==> src/rtl/mac_pkg.sv <==
//------------------------------------------------------------------------------
// mac_pkg
//   Shared types and helpers for the time-multiplexed MAC layer:
//   FSM state enum, saturation helper, and the accumulator width helper.
//   Optional feature macro used by the design: MAC_RELU_EN.
//   Revision: 1.0 - initial release
//------------------------------------------------------------------------------
`default_nettype none

package mac_pkg;

  typedef enum logic [1:0] {
    IDLE = 2'd0,
    ACC  = 2'd1,
    DONE = 2'd2
  } state_t;

  // Saturation works on a 64-bit sign-extended value so that one function
  // serves any accumulator/output width pair (both must be below 64).
  typedef struct packed {
    logic signed [63:0] value;
    logic               clamped;
  } sat_t;

  // Accumulator width that can hold N_IN full-precision products.
  function automatic int acc_width(input int xw, input int ww, input int n_in);
    return xw + ww + $clog2(n_in);
  endfunction

  // Clamp an in_w-bit signed value into out_w bits. With out_w >= in_w the
  // value always fits, so no clamp is ever reported.
  function automatic sat_t saturate(input logic signed [63:0] v,
                                    input int in_w, input int out_w);
    sat_t r;
    logic signed [63:0] hi;
    logic signed [63:0] lo;
    r.value   = v;
    r.clamped = 1'b0;
    if (out_w < in_w) begin
      hi = (64'sd1 <<< (out_w - 1)) - 64'sd1;
      lo = -hi - 64'sd1;
      if (v > hi) begin
        r.value   = hi;
        r.clamped = 1'b1;
      end else if (v < lo) begin
        r.value   = lo;
        r.clamped = 1'b1;
      end
    end
    return r;
  endfunction

endpackage

`default_nettype wire

==> src/rtl/mac_lane.sv <==
//------------------------------------------------------------------------------
// mac_lane
//   One output neuron lane: signed multiplier, ACCW-bit accumulator with
//   clear/enable, and a saturating (optionally ReLU) output register.
//   Optional feature macro: MAC_RELU_EN (ReLU after saturation).
//   Ports:
//     clk, rst_n  clock, asynchronous active-low reset
//     clear       zero the accumulator (new operation accepted)
//     en          accumulate x*w this cycle
//     last        this is the final term; load y/sat from acc + product
//     x, w        signed feature and weight for the current term
//     y, sat      registered saturated result and clamp flag
//   Revision: 1.0 - initial release
//------------------------------------------------------------------------------
`default_nettype none

module mac_lane
  import mac_pkg::*;
#(
  parameter int XW   = 7,
  parameter int WW   = 5,
  parameter int OW   = 13,
  parameter int ACCW = 14
) (
  input  logic                 clk,
  input  logic                 rst_n,
  input  logic                 clear,
  input  logic                 en,
  input  logic                 last,
  input  logic signed [XW-1:0] x,
  input  logic signed [WW-1:0] w,
  output logic signed [OW-1:0] y,
  output logic                 sat
);

  localparam int PW = XW + WW;

  logic signed [PW-1:0]   x_ext;
  logic signed [PW-1:0]   w_ext;
  logic signed [PW-1:0]   prod;
  logic signed [ACCW-1:0] acc;
  logic signed [ACCW-1:0] sum;
  logic signed [63:0]     sum_ext;
  sat_t                   sres;
  logic signed [OW-1:0]   y_next;
  logic                   unused_hi_bits;

  // Operands are widened to the full product width first so the multiply is
  // exact and self-determined at PW bits.
  assign x_ext   = {{WW{x[XW-1]}}, x};
  assign w_ext   = {{XW{w[WW-1]}}, w};
  assign prod    = x_ext * w_ext;
  assign sum     = acc + {{(ACCW-PW){prod[PW-1]}}, prod};
  assign sum_ext = {{(64-ACCW){sum[ACCW-1]}}, sum};
  assign sres    = saturate(sum_ext, ACCW, OW);

  // Bits above OW are redundant sign copies after saturation.
  assign unused_hi_bits = ^sres.value[63:OW];

  always_comb begin
    y_next = sres.value[OW-1:0];
`ifdef MAC_RELU_EN
    if (y_next[OW-1]) begin
      y_next = '0;
    end
`endif
  end

  always_ff @(posedge clk or negedge rst_n) begin
    if (!rst_n) begin
      acc <= '0;
      y   <= '0;
      sat <= 1'b0;
    end else if (clear) begin
      acc <= '0;
    end else if (en) begin
      acc <= sum;
      if (last) begin
        y   <= y_next;
        sat <= sres.clamped;
      end
    end
  end

endmodule

`default_nettype wire

==> src/rtl/mac_layer.sv <==
//------------------------------------------------------------------------------
// mac_layer
//   Time-multiplexed fully-connected MAC layer: one input term per cycle is
//   accumulated into N_OUT parallel lanes; results are N_OUT saturated
//   outputs presented over a valid/ready handshake.
//   Optional feature macro: MAC_RELU_EN (ReLU on outputs, inside mac_lane).
//   Ports:
//     clk, rst_n           clock, asynchronous active-low reset
//     in_valid / in_ready  operand handshake (in_ready high only in IDLE)
//     x_flat               feature i at [i*XW +: XW]
//     w_flat               weight i->j at [(j*N_IN+i)*WW +: WW]
//     out_valid/out_ready  result handshake (out_valid high only in DONE)
//     y_flat               neuron j at [j*OW +: OW]
//     sat                  lane j clamped on this result
//     busy                 operation in progress (state != IDLE)
//   Revision: 1.0 - initial release
//------------------------------------------------------------------------------
`default_nettype none

module mac_layer
  import mac_pkg::*;
#(
  parameter int N_IN  = 4,
  parameter int N_OUT = 4,
  parameter int XW    = 7,
  parameter int WW    = 5,
  parameter int OW    = 13
) (
  input  logic                     clk,
  input  logic                     rst_n,
  input  logic                     in_valid,
  output logic                     in_ready,
  input  logic [N_IN*XW-1:0]       x_flat,
  input  logic [N_IN*N_OUT*WW-1:0] w_flat,
  output logic                     out_valid,
  input  logic                     out_ready,
  output logic [N_OUT*OW-1:0]      y_flat,
  output logic [N_OUT-1:0]         sat,
  output logic                     busy
);

  localparam int ACCW = acc_width(XW, WW, N_IN);
  localparam int KW   = $clog2(N_IN);

  state_t                    state;
  state_t                    state_next;
  logic [KW-1:0]             k;
  logic [N_IN*XW-1:0]        x_reg;
  logic [N_IN*N_OUT*WW-1:0]  w_reg;
  logic [XW-1:0]             x_cur;
  logic                      accept;
  logic                      last;
  logic                      acc_en;

  assign accept = (state == IDLE) && in_valid;
  assign acc_en = (state == ACC);
  assign last   = (k == KW'(N_IN - 1));
  assign x_cur  = x_reg[k*XW +: XW];

  always_ff @(posedge clk or negedge rst_n) begin
    if (!rst_n) begin
      state <= IDLE;
    end else begin
      state <= state_next;
    end
  end

  // Handshake outputs depend on state only, never on in_valid/out_ready.
  always_comb begin
    state_next = state;
    in_ready   = 1'b0;
    out_valid  = 1'b0;
    busy       = 1'b1;
    case (state)
      IDLE: begin
        in_ready = 1'b1;
        busy     = 1'b0;
        if (in_valid) begin
          state_next = ACC;
        end
      end
      ACC: begin
        if (last) begin
          state_next = DONE;
        end
      end
      DONE: begin
        out_valid = 1'b1;
        if (out_ready) begin
          state_next = IDLE;
        end
      end
      default: begin
        state_next = IDLE;
      end
    endcase
  end

  always_ff @(posedge clk or negedge rst_n) begin
    if (!rst_n) begin
      k     <= '0;
      x_reg <= '0;
      w_reg <= '0;
    end else if (accept) begin
      k     <= '0;
      x_reg <= x_flat;
      w_reg <= w_flat;
    end else if (acc_en) begin
      k <= last ? '0 : k + KW'(1);
    end
  end

  for (genvar j = 0; j < N_OUT; j++) begin : g_lane
    logic [WW-1:0] w_cur;
    assign w_cur = w_reg[(j*N_IN + int'(k))*WW +: WW];

    mac_lane #(
      .XW   (XW),
      .WW   (WW),
      .OW   (OW),
      .ACCW (ACCW)
    ) u_lane (
      .clk   (clk),
      .rst_n (rst_n),
      .clear (accept),
      .en    (acc_en),
      .last  (last),
      .x     (x_cur),
      .w     (w_cur),
      .y     (y_flat[j*OW +: OW]),
      .sat   (sat[j])
    );
  end

endmodule

`default_nettype wire
==> config.mk <==
export PLATFORM = asap7
export DESIGN_NAME = mac_layer
export DESIGN_NICKNAME = d
export VERILOG_FILES = /design/src/rtl/mac_pkg.sv /design/src/rtl/mac_lane.sv /design/src/rtl/mac_layer.sv
export SDC_FILE = /design/constraint.sdc
export NUM_CORES = 1
export LEC_CHECK = 0
export BUFFER_PORTS_ARGS = -buffer_cell BUFx2_ASAP7_75t_R
export CORE_AREA = 1 1 23 23.2
export CORNER = WC
export CTS_CLUSTER_DIAMETER = 5
export DETAILED_ROUTE_END_ITERATION = 12
export DIE_AREA = 0 0 24 24.2
export PLACE_DENSITY = 0.81
export SLEW_MARGIN = 20
export SYNTH_ARGS = -nofsm -noshare
export SYNTH_HDL_FRONTEND = slang
export SYNTH_HIERARCHICAL = 1
export SYNTH_MINIMUM_KEEP_SIZE = 0
export SYNTH_SLANG_ARGS = --single-unit
==> constraint.sdc <==
# times in ps, capacitances in fF
create_clock -name clk -period 4790 [get_ports clk]
set_input_delay 958 -clock clk [delete_from_list [all_inputs] [get_ports clk]]
set_output_delay 958 -clock clk [all_outputs]
set_load 10 [all_outputs]
# Yosys cells after proc, flatten, opt, wreduce, memory -nomap -nowiden

Index checks and enable logic that the tools add are counted.

Bits in registers: 224
Output and inout port bits: 59

$add $sub $neg: 8
$mul: 9
Order comparisons: 8
Eq/ne operators: 6
Shifts and indexed selects: 5
Multiplexer cells: 26
Bitwise operators: 1
Reduce and logical (&&, ||, !) cells: 5

Operators by type and width:

| cell                                                                   | count |
|---|---|
| 14-bit two-way mux                                                     | 16 |
| 80-bit by 9-bit variable part select with 5-bit output                 | 2 |
| 80-bit by 6-bit variable part select with 5-bit output                 | 1 |
| 80-bit by 8-bit variable part select with 5-bit output                 | 1 |
| 14-bit adder                                                           | 4 |
| 14-bit by 13-bit > comparator with 1-bit output, second input constant | 4 |
| 14-bit by 13-bit < comparator with 1-bit output, second input constant | 4 |
| 7-bit by 5-bit multiplier with 12-bit output                           | 4 |
| 28-bit by 6-bit variable part select with 7-bit output                 | 1 |
| 5-bit by 3-bit multiplier with 8-bit output, second input constant     | 2 |
| 2-bit two-way mux                                                      | 6 |
| 4-bit by 2-bit adder with 5-bit output, first input constant           | 2 |
| 2-bit by 3-bit multiplier with 5-bit output, second input constant     | 2 |
| 4-bit by 3-bit multiplier with 7-bit output, second input constant     | 1 |
| 2-bit inequality test, second input constant                           | 3 |
| 2-bit one-hot mux with 3 select lines                                  | 1 |
| 3-bit AND reduction                                                    | 2 |
| 3-bit by 2-bit adder with 4-bit output, first input constant           | 1 |
| 2-bit == test, second input constant                                   | 2 |
| 1-bit two-way mux                                                      | 3 |
| 2-bit by 1-bit adder with 2-bit output, second input constant          | 1 |
| 2-bit by 1-bit == test with 1-bit output, second input constant        | 1 |
| 2-bit logical NOT                                                      | 1 |
| 2-bit nonzero test                                                     | 1 |
| 2 further kinds                                                        | 2 |

# Depth between registers and ports, before layout

Gate-level depths: netlist of run 1.

Depth in word-level cells: 8
Gate-level depth with buffers: 27
Mapped depth without buffers: 22

# Cells and area by module

Netlist of run 1, hierarchy kept.

Modules (own cells, without submodules):

| module    | instances | cells an instance | area an instance (sq um) |
|---|---|---|---|
| mac_lane  | 4         | 406               | 51.088 |
| mac_layer | 1         | 553               | 82.319 |

# Worst setup path before layout of run 1

Ideal clock, no wire load.

Path type: register to register
Start point: register k[0]
End point: register g_lane[0].u_lane.y[3]
Setup time: 34.1 ps
Arrival time: 1558.9 ps
Required time: 4755.9 ps
Setup slack: 3197.0 ps
Stages on the path, launching flop included: 24
Clock period less this slack: 1593.0 ps
Path through: DFFASRHQNx1 > BUFx3 > BUFx4f > NAND2x1 > OA211x2 > AO21x1 > AND2x2 > FAx1 > FAx1 > FAx1 > INVx1 > FAx1 > FAx1 > FAx1 > OA211x2 > OR4x1 > AND4x1 > AO222x2 > OA211x2 > OR4x1 > XNOR2x2 > BUFx6f > MAJx2 > OA21x2

Cells in the longest elaborated chain, start to end: 7
Elaborated cells between the ends (all ways): 12

RTL lines:

| item                                                       | line             | RTL |
|---|---|---|
| start: declaration                                         | mac_layer.sv:47  | `logic [KW-1:0] k;` |
| start signal: assignment                                   | mac_layer.sv:109 | `k <= last ? '0 : k + KW'(1);` |
| 2-bit by 3-bit multiplier with 5-bit output (*)            | mac_layer.sv:58  | `assign x_cur = x_reg[k*XW +: XW];` |
| 28-bit by 6-bit variable part select with 7-bit output (*) | mac_layer.sv:58  |  |
| via x_cur[3]                                               | mac_layer.sv:50  | `logic [XW-1:0] x_cur;` |
| 7-bit by 5-bit multiplier with 12-bit output (*)           | mac_lane.sv:52   | `assign prod = x_ext * w_ext;` |
| 14-bit adder (*)                                           | mac_lane.sv:53   | `assign sum = acc + {{(ACCW-PW){prod[PW-1]}}, prod};` |
| 14-bit by 13-bit < comparator with 1-bit output            | mac_pkg.sv:45    | `end else if (v < lo) begin` |
| 14-bit two-way mux                                         | mac_pkg.sv:45    |  |
| 14-bit two-way mux (*)                                     | mac_pkg.sv:42    | `if (v > hi) begin` |
| end signal: assignment                                     | mac_lane.sv:79   | `y <= y_next;` |
| end: declaration                                           | mac_lane.sv:32   | `output logic signed [OW-1:0] y,` |

Mark *: on every way through the listed nets, which the timed path passes. The rest lies on a longest branch.
A chain may end at the register's enable or synchronous reset.

# Worst setup path in the final report of run 1

Start point: register k[0]
End point: register g_lane[3].u_lane.sat

Elaborated cells between the ends (all ways): 13

RTL lines:

| item                                                       | line            | RTL |
|---|---|---|
| 2-bit by 3-bit multiplier with 5-bit output (*)            | mac_layer.sv:58 |  |
| 28-bit by 6-bit variable part select with 7-bit output (*) | mac_layer.sv:58 |  |
| via x_cur[0]                                               | mac_layer.sv:50 |  |
| 7-bit by 5-bit multiplier with 12-bit output (*)           | mac_lane.sv:52  |  |
| 14-bit adder (*)                                           | mac_lane.sv:53  |  |
| 14-bit by 13-bit < comparator with 1-bit output            | mac_pkg.sv:45   |  |
| 14-bit two-way mux                                         | mac_pkg.sv:45   |  |
| 14-bit two-way mux (*)                                     | mac_pkg.sv:42   |  |
| end signal: assignment                                     | mac_lane.sv:80  | `sat <= sres.clamped;` |
| end: declaration                                           | mac_lane.sv:33  | `output logic sat` |

Marks and branches as above.

==> results.toml, run 1 <==
[sta]
max_slew.worst_pin.slew_ps = 252
max_freq_mhz = 508
hold_violations = 0
hold_ws_ps = 103
maxSlewHeadroom_pct = 21.2
fin_crit_sh_pct = 41.1
setup-tns-final_ps = 0
layout_min_cycle_time_ps = 1969
setup-violations-final = 0
rsz0062_at_grt = "no"
maxSlewViolCount = 0
fin_worst_skew_ps = 18.6

[global_route]
grt_pass1_vias = 17800
grt_start_max_net_pins = 97
grt-ovfl-total = 0
grtUsageTotal_pct = 10.9
grt_pass1_wl_microns = 8700

[cells_and_area]
drive_gt1_share_pct = 37.3
finish.instance_area_sq_um = 317
num_antenna_cells = 0
syn2layout_area_growth_pct = 10.5
final_common_cell = "INVx1"
layout_common_cells = "251 x INVx1, 224 x DFFASRHQNx1, 224 x TIEHIx1"
largest_register_ffs = 80
utilization_pct = 66.1
nets = 2680

[die]
die_h_microns = 24.2
die_area_sq_um = 581
io_pins = 171
start_util_pct = 59.8
core-area_sq_um = 479
rows = 81
die_w_microns = 24

[setup_path]
arrival_ps = 2093
cpMostUsedCell = "FAx1"
cp_slowest_cell = "FAx1"
required_ps = 4914
crit_type = "register to register"
cp-start-kind = "register"
setup.worst_path.end_class = "register"
critPathMaxStageDelay_ps = 194
cp_max_fo = 85
ff2ff_setup_slack_ps = 2821
cp_cell_sequence = "BUFx5 -> INVx2 -> BUFx2 -> OAI21x1 -> AO21x2 -> INVx1 -> AND2x2 -> FAx1 -> FAx1 -> FAx1 -> INVx1 -> FAx1 -> FAx1 -> FAx1 -> OA211x2 -> OR4x1 -> AND4x1 -> AO222x2 -> OA211x2 -> OR4x1 -> XNOR2x2 -> XNOR2x2 -> OA21x2"

[drt]
drt-pass1-iter-count = 4
drt-vias-per-instance = 7.26
remaining_drc_errors = 0
wl_per_cell_microns = 1.99
vias = 19300
drt_iter0_drc = 651
ant_nets = 0
m3RoutedLength_microns = 2640
wl_m2_microns = 1900
drt-total-wl_microns = 5290
wl_m4_microns = 624

[run_status]
status = "complete, no violations"

[logic_synthesis]
synthAdderAreaFrac_pct = 10.0
ys_seq_elements = 224
async_flop_share_pct = 100
synth_comb_area_leader = "simple AND/OR/NAND/NOR gates"
synth_top_cell_by_area = "DFFASRHQNx1"
synthSimpleGateAreaFrac_pct = 21.2
synth_compound_gate_area_share_pct = 20.2
netlist_area_sq_um = 287
ys_seq_area_share_pct = 29.6
synthFlopType = "DFFASRHQNx1"
synth_top_area_share_pct = 29.6
ys_types = 41
synthXorXnorAreaFrac_pct = 9.22
synth_area_leaders = "DFFASRHQNx1 30%, FAx1 7.1%, NAND2x1 6.1%, XNOR2x2 5.6%, AO21x1 5.6%"
ys_warn_count = 36
post_synth.cell_area_avg_sq_um = 0.132
post_synth_inst_count = 2177

[placed_design]
gp_congestion = 0.567
numPortBuffers = 170
placed_cell_area_sq_um = 300
hpwlAfterDp_microns = 3950

[job]
drv_cap = 0

[clock_network]
clkLatencyLatePin_ps = 148
clk_pin_slew_ps = 19
cts-hold-fix-buffers = 0
cts_sinks = 224
cts_tree = "done"
cts-htree-levels = 1
numCtsBuffers = 31
postCtsSetupBuffers = 0
cts_root_buf = "BUFx8"
cts_buffer_depth = 3
ctsResizeCount = 0

[hold_path]
holdCritPathClass = "register to register"
==> critical path, delay by kind of cell, from the launching register on <==
| kind | cells | cell delay [ps] |
|---|---|---|
| flops | 1 | 79 |
| buf+inv | 5 | 391 |
| xor+xnor | 2 | 155 |
| compound gates | 6 | 401 |
| simple gates | 4 | 210 |
| fa+ha+maj | 6 | 689 |
==> cell families (layout without fill, tap and decap cells) <==
kind of cell               count (synthesis)  count (layout)
and+or+nand+nor                          678             678
AOI/OAI and AO/OA                        502             502
buffers and inverters                    440             537
DFF                                      224             224
adders and majority gates                164             164
xor gates and xnor gates                 164             164
other                                      5             224
==> cell usage after synthesis, drive strengths merged (13+ instances only) <==
cell type,n
NAND2,200
AND3,38
OR3,36
XOR2,56
AND2,149
FA,100
AOI21,13
AO21,184
MAJ,64
DFFASRHQN,224
XNOR2,108
OAI21,52
BUF,188
OA211,99
AND4,25
OA21,68
NOR2,147
OR2,59
INV,252
==> per-stage QoR <==
stage	setup slack [ps]	cells
2_1_floorplan	3197	2396
3_3_place_gp	2862	2556
3_5_place_dp	2833	2567
4_1_cts	2821	2625
5_1_grt	2724	2655
6_report	2821	2655
==> layer usage <==
metal	track usage (%)	up-vias	share of wire (%)
M1	-	7204	-
M2	26.9	10800	36
M3	22.2	1142	50
M4	2.41	140	12
M5	1.84	0	2.4
M6	0	0	0
M7	0	-	0
==> area by class of cell <==
cell class                 instances  area (sq um)
multi-input combinational       1508           174
timing repair buffer             227          18.0
inverter                         252          11.0
fill                            2381           163
sequential                       224          84.9
tap                              162          4.72
clock inverter                    17          3.31
clock buffer                      41          10.9
tie                              224          9.80
==> path summary, 6_finish.rpt <==
| check | to | cells after the start | startpoint |
|---|---|---|---|
| max | g_lane[3].u_lane/sat | 23 | k[0] |
| min in group asynchronous | g_lane[2].u_lane/acc[13] | 1 | rst_n |
| min reg2reg | g_lane[3].u_lane/y[10] | 2 | g_lane[3].u_lane/y[10] |
| min | g_lane[3].u_lane/y[10] | 2 | g_lane[3].u_lane/y[10] |
| max reg2reg | g_lane[3].u_lane/sat | 23 | k[0] |
| max in group asynchronous | w_reg[13] | 4 | rst_n |
Power of run 1 is left out: the tool's default activity adds up to more than one toggle a clock period on the data nets, which glitch-free logic cannot reach.
==> run 2: changes to the inputs <==
--- a/config.mk
+++ b/config.mk
@@ -6,12 +6,12 @@
 export NUM_CORES = 1
 export LEC_CHECK = 0
 export BUFFER_PORTS_ARGS = -buffer_cell BUFx2_ASAP7_75t_R
-export CORE_AREA = 1 1 23 23.2
+export CORE_AREA = 1 1 23.8 24
 export CORNER = WC
 export CTS_CLUSTER_DIAMETER = 5
 export DETAILED_ROUTE_END_ITERATION = 12
-export DIE_AREA = 0 0 24 24.2
-export PLACE_DENSITY = 0.81
+export DIE_AREA = 0 0 24.8 25
+export PLACE_DENSITY = 0.79
 export SLEW_MARGIN = 20
 export SYNTH_ARGS = -nofsm -noshare
 export SYNTH_HDL_FRONTEND = slang
==> constraint.sdc (replaced) <==
# times in ps, capacitances in fF
create_clock -name clk -period 1810 [get_ports clk]
set_input_delay 362 -clock clk [delete_from_list [all_inputs] [get_ports clk]]
set_output_delay 362 -clock clk [all_outputs]
set_load 10 [all_outputs]
==> run 2 against run 1 <==
  * Setup slack worse by 2800 ps
  * Global-route usage down 0.45 points
  * Critical path depth down 1
  * Register-to-register slack worse by 2800 ps
  * Cell area up 0.93%
  * Cell count up 1.2%
  * Core utilization down 4.1 points
  * Largest cell class unchanged
==> results.toml, run 2 (same netlist as run 1, synthesis figures left out) <==
[setup_path]
crit_buf_inv = 3
setup.worst_path.end_class = "register"
cp_max_fo = 84
required_ps = 1914
reg2reg_depth = 22
cp_slowest_cell = "FAx1"
crit_type = "register to register"
path_delay_family = "adder cells"
cp-start-kind = "register"
critPathMaxStageDelay_ps = 133
worst-path-stages = 22
arrival_ps = 1845
cpMostUsedCell = "FAx1"
cp_cell_sequence = "BUFx6f -> NAND2x1 -> OA211x2 -> AO21x2 -> INVx1 -> AND2x2 -> FAx1 -> FAx1 -> FAx1 -> INVx1 -> FAx1 -> FAx1 -> FAx1 -> OA211x2 -> OR4x1 -> AND4x1 -> AO222x2 -> OA211x2 -> OR4x1 -> XNOR2x2 -> MAJx2 -> OA21x2"

[cells_and_area]
final_common_cell = "INVx1"
largest_register_ffs = 80
drive_gt1_share_pct = 38.0
finish.instance_area_sq_um = 320
nets = 2706
layout_common_cells = "251 x INVx1, 234 x BUFx2, 224 x DFFASRHQNx1, 224 x TIEHIx1, 200 x NAND2x1"
num_antenna_cells = 0
utilization_pct = 62.0
syn2layout_area_growth_pct = 11.5

[sta]
hold_violations = 0
layout_min_cycle_time_ps = 1740
maxSlewHeadroom_pct = 21.4
max_freq_mhz = 575
fin_worst_skew_ps = 21.0
rsz0062_at_grt = "no"
setup-tns-final_ps = 0
hold_ws_ps = 103
setup-violations-final = 0
maxSlewViolCount = 0
max_slew.worst_pin.slew_ps = 252
fin_crit_sh_pct = 96.1

[placed_design]
gp_congestion = 0.578
hpwlAfterDp_microns = 4060
placed_cell_area_sq_um = 301
numPortBuffers = 170

[drt]
m3RoutedLength_microns = 2680
drt-pass1-iter-count = 4
ant_nets = 0
drt_iter0_drc = 551
wl_per_cell_microns = 2.00
dr.max_layer_used = "M5"
drt-vias-per-instance = 7.22
drt-total-wl_microns = 5380
remaining_drc_errors = 0
wl_m2_microns = 1970
wl_m4_microns = 596
vias = 19400

[global_route]
grtUsageTotal_pct = 10.4
grt_start_max_net_pins = 90
grt_pass1_wl_microns = 8750
grt_pass1_vias = 18000
grt-ovfl-total = 0

[clock_network]
clk_pin_slew_ps = 19
numCtsBuffers = 31
clkLatencyLatePin_ps = 153
cts-htree-levels = 1
cts_root_buf = "BUFx8"
cts_tree = "done"
cts_sinks = 224
ctsResizeCount = 0
postCtsSetupBuffers = 0
cts_buffer_depth = 3
cts-hold-fix-buffers = 0

[die]
start_util_pct = 55.6
die_area_sq_um = 620
io_pins = 171
core-area_sq_um = 516
die_w_microns = 24.8
rows = 84
die_h_microns = 25

[hold_path]
holdCritPathClass = "register to register"
hold-path-cell-count = 2

[job]
drv_cap = 0

[run_status]
status = "complete, no violations"
-- run 2: changes by cell type in the layout (fill, tap and decap cells not counted), sizes merged --
cell	before	now
INV	262	264
CKINVDC	7	9
BUF	268	290
-- run 2: cell type report --
class	instances	area, sq um
Tap cell	168	4.90
Timing Repair Buffer	253	20.1
Inverter	252	11.0
Clock inverter	21	4.43
Clock buffer	37	10.5
Tie cell	224	9.80
Multi-Input combinational cell	1508	174
Sequential cell	224	84.9
Fill cell	2598	196
-- run 2: final timing paths --
path / start / to / slack (ps)
max in group asynchronous: rst_n / g_lane[0].u_lane/acc[8] / 1230
hold reg to reg: g_lane[3].u_lane/y[8] / g_lane[3].u_lane/y[8] / 103
hold / removal: g_lane[3].u_lane/y[8] / g_lane[3].u_lane/y[8] / 103
setup / recovery: k[0] / g_lane[2].u_lane/y[1] / 70
setup reg to reg: k[0] / g_lane[2].u_lane/y[1] / 70
min in group asynchronous: rst_n / w_reg[57] / 211
-- run 2: worst min-delay path, stage by stage (launching register included) --
cell	delay, ps
DFFASRHQNx1	86
NAND2x1	17
OA21x2	24
-- run 2: metal layers --
layer,vias up,GRT usage (%)
M4,145,2.29
M7,-,0
M1,7258,-
M3,1184,21.3
M5,0,1.77
M6,0,0
M2,10800,25.7
-- run 2: through the flow --
step | cells | worst slack, ps
CTS | 2646 | 5.80
global placement | 2582 | 60.7
detailed placement | 2588 | 21.7
global route | 2687 | 0.276
finish | 2687 | 69.8
floorplan | 2396 | 217
Power of run 2 is left out for the same reason.
==> run 3: changes to the inputs <==
--- a/config.mk
+++ b/config.mk
@@ -5,12 +5,13 @@
 export SDC_FILE = /design/constraint.sdc
 export NUM_CORES = 1
 export LEC_CHECK = 0
+export ABC_AREA = 1
 export BUFFER_PORTS_ARGS = -buffer_cell BUFx2_ASAP7_75t_R
-export CORE_AREA = 1 1 23.8 24
+export CORE_AREA = 1 1 24.2 24.4
 export CORNER = WC
 export CTS_CLUSTER_DIAMETER = 5
 export DETAILED_ROUTE_END_ITERATION = 12
-export DIE_AREA = 0 0 24.8 25
+export DIE_AREA = 0 0 25.2 25.4
 export PLACE_DENSITY = 0.79
 export SLEW_MARGIN = 20
 export SYNTH_ARGS = -nofsm -noshare
==> run 3 against run 2 <==
  * First-iteration DRC count fell by 33%
  * Via count rose by 0.54%
  * Die area rose by 3.2%
  * Critical path depth fell by 3
  * Cell area rose by 4.0%
  * Clock skew fell by 7.3 ps
  * Worst hold slack got worse by 13 ps
  * Wire length fell by 1.5%
  * Flip-flop and latch count did not move
  * Non-clock buffer count fell by 61
  * Fmax rose by 9.4%
  * Critical path type unchanged
  * Largest cell class unchanged
==> results.toml, run 3 <==
[clock_network]
clkLatencyLatePin_ps = 135
cts_buffer_depth = 3
ctsResizeCount = 0
numCtsBuffers = 35
cts-htree-levels = 2
cts_tree = "done"
postCtsSetupBuffers = 0
cts-hold-fix-buffers = 0
cts_sinks = 224
clk_pin_slew_ps = 17
cts_root_buf = "BUFx8"

[drt]
drt-vias-per-instance = 6.73
drt-total-wl_microns = 5300
drt-pass1-iter-count = 4
ant_nets = 0
wl_per_cell_microns = 1.83
vias = 19500
remaining_drc_errors = 0
drt_iter0_drc = 368

[sta]
fin_crit_sh_pct = 87.8
fin_worst_skew_ps = 13.7
layout_min_cycle_time_ps = 1590
maxSlewViolCount = 0
maxSlewHeadroom_pct = 20.2
hold_violations = 0
setup-tns-final_ps = 0
setup-violations-final = 0
max_freq_mhz = 629
max_slew.worst_pin.slew_ps = 255
rsz0062_at_grt = "no"

[logic_synthesis]
synth_most_common_cell = "NOR2x1"
synth_top_cell_by_area = "DFFASRHQNx1"
netlist_area_sq_um = 297
async_flop_share_pct = 100
ys_seq_area_share_pct = 28.6
ys_types = 36
synth_top_area_share_pct = 28.6
synthFlopType = "DFFASRHQNx1"
post_synth.cell_area_avg_sq_um = 0.126
synth_area_leaders = "DFFASRHQNx1 29%, NOR2x1 11%, OAI21x1 8.5%, FAx1 6.9%, XOR2x2 6.3%"
post_synth_inst_count = 2350
ys_seq_elements = 224
ys_warn_count = 36
ys_top_cells_by_count = "381 x NOR2x1, 375 x INVx1, 224 x DFFASRHQNx1"

[setup_path]
crit_type = "register to register"
critPathMaxStageDelay_ps = 129
required_ps = 1923
cp_slowest_cell = "FAx1"
arrival_ps = 1703
cp_max_fo = 82
cp_cell_sequence = "BUFx6f -> NOR2x1 -> OAI21x1 -> BUFx5 -> AND2x2 -> FAx1 -> FAx1 -> FAx1 -> INVx1 -> FAx1 -> FAx1 -> FAx1 -> NOR3x1 -> OAI21x1 -> NOR2x1 -> OAI21x1 -> XNOR2x2 -> OAI21x1 -> OAI21x1"
cp-start-kind = "register"
r2r_start = "k[0]"
startpoint = "k[0]"
cpMostUsedCell = "FAx1"
setup.worst_path.end_class = "register"

[cells_and_area]
nets = 2915
num_antenna_cells = 0
drive_gt1_share_pct = 24.9
largest_register_ffs = 80
utilization_pct = 61.8
layoutNonFillerInstCount = 2901
layout_common_cells = "381 x NOR2x1, 372 x INVx1, 224 x DFFASRHQNx1, 224 x TIEHIx1, 216 x OAI21x1"
final_common_cell = "NOR2x1"
syn2layout_area_growth_pct = 11.9
fill_cells = 2695

[placed_design]
dp.cells = 2836
hpwlAfterDp_microns = 4210
gp_congestion = 0.577
numPortBuffers = 170

[hold_path]
holdCritPathClass = "register to register"
hp-start = "g_lane[3].u_lane/acc[13]"

[global_route]
grtUsageTotal_pct = 10.4
grt-ovfl-total = 0
grt_pass1_vias = 18800
grt_start_max_net_pins = 83
grt_pass1_wl_microns = 8990

[run_status]
status = "complete, no violations"

[die]
die_area_sq_um = 640
core-area_sq_um = 538
die_h_microns = 25.4
die_w_microns = 25.2
start_util_pct = 55.2
rows = 86
io_pins = 171

[job]
drv_cap = 0
-- run 3: cell count changes after synthesis, moves of 47 or more --
cell and delta:
AO21x1 -67, AOI21x1 +128, BUFx2 -95, INVx1 +123
NOR2x1 +234, OA211x2 -99, OA21x2 -60, OAI21x1 +164
OR2x2 -47, XNOR2x2 -88, XOR2x2 +60
-- run 3: per-layer routing --
| layer | wire length (microns) | track usage [%] | part of all wire (%) |
|---|---|---|---|
| M2 | 1990 | 25.0 | 37 |
| M3 | 2680 | 21.2 | 51 |
| M4 | 505 | 2.38 | 9.5 |
| M5 | 129 | 1.84 | 2.4 |
| M6 | 0 | 0 | 0 |
| M7 | 0 | 0 | 0 |
-- run 3: cell type report --
cell class	count	area (sq um)	share of cell area (%)
flip-flops and latches	224	84.9	25.5
tie cells	224	9.80	2.95
repair buffers	192	15.0	4.50
inverters	388	17.2	5.18
multi-input cells	1638	184	55.4
clock buffers	41	11.2	3.37
clock inverters	22	4.99	1.50
well taps	172	5.02	1.51
-- run 3: kinds of logic after synthesis --
kind of cell / Yosys count / synth area share (%)
adder cells (fa/ha/maj): 120 / 7.75
flip-flops: 224 / 28.6
other: 5 / 0.0736
AND/OR/NAND/NOR: 837 / 26.2
XOR/XNOR: 128 / 6.91
AO/OA/AOI/OAI: 553 / 21.2
buffers and inverters: 483 / 9.34
-- run 3: path summary, 6_finish.rpt --
path                       slack [ps]  depth (start not counted)                  endpoint
min                                90                          1  g_lane[3].u_lane/acc[13]
min in group asynchronous         252                          1     g_lane[1].u_lane/y[6]
max reg2reg                       220                         19     g_lane[0].u_lane/y[4]
min reg2reg                        90                          1  g_lane[3].u_lane/acc[13]
max in group asynchronous        1320                          2                  x_reg[4]
max                               220                         19     g_lane[0].u_lane/y[4]
-- run 3: metrics by stage --
step                      hold WS (ps)  area (sq um)  worst slack [ps]
after detailed placement          90.2           316               217
after CTS                         90.0           332               208
after floorplan                   85.5           307               404
final                             90.4           332               220
after global routing              93.2           332               145
after global placement            89.5           316               265
-- run 3: critical path: cells and delay by family, from the launching register on --
| family | cells | cell delay, ps |
|---|---|---|
| and+or+nand+nor | 4 | 193 |
| DFF | 1 | 96 |
| adders and majority gates | 6 | 588 |
| buffers and inverters | 3 | 248 |
| xor gates and xnor gates | 1 | 101 |
| AOI/OAI and AO/OA | 5 | 308 |
Power of run 3 is left out for the same reason.
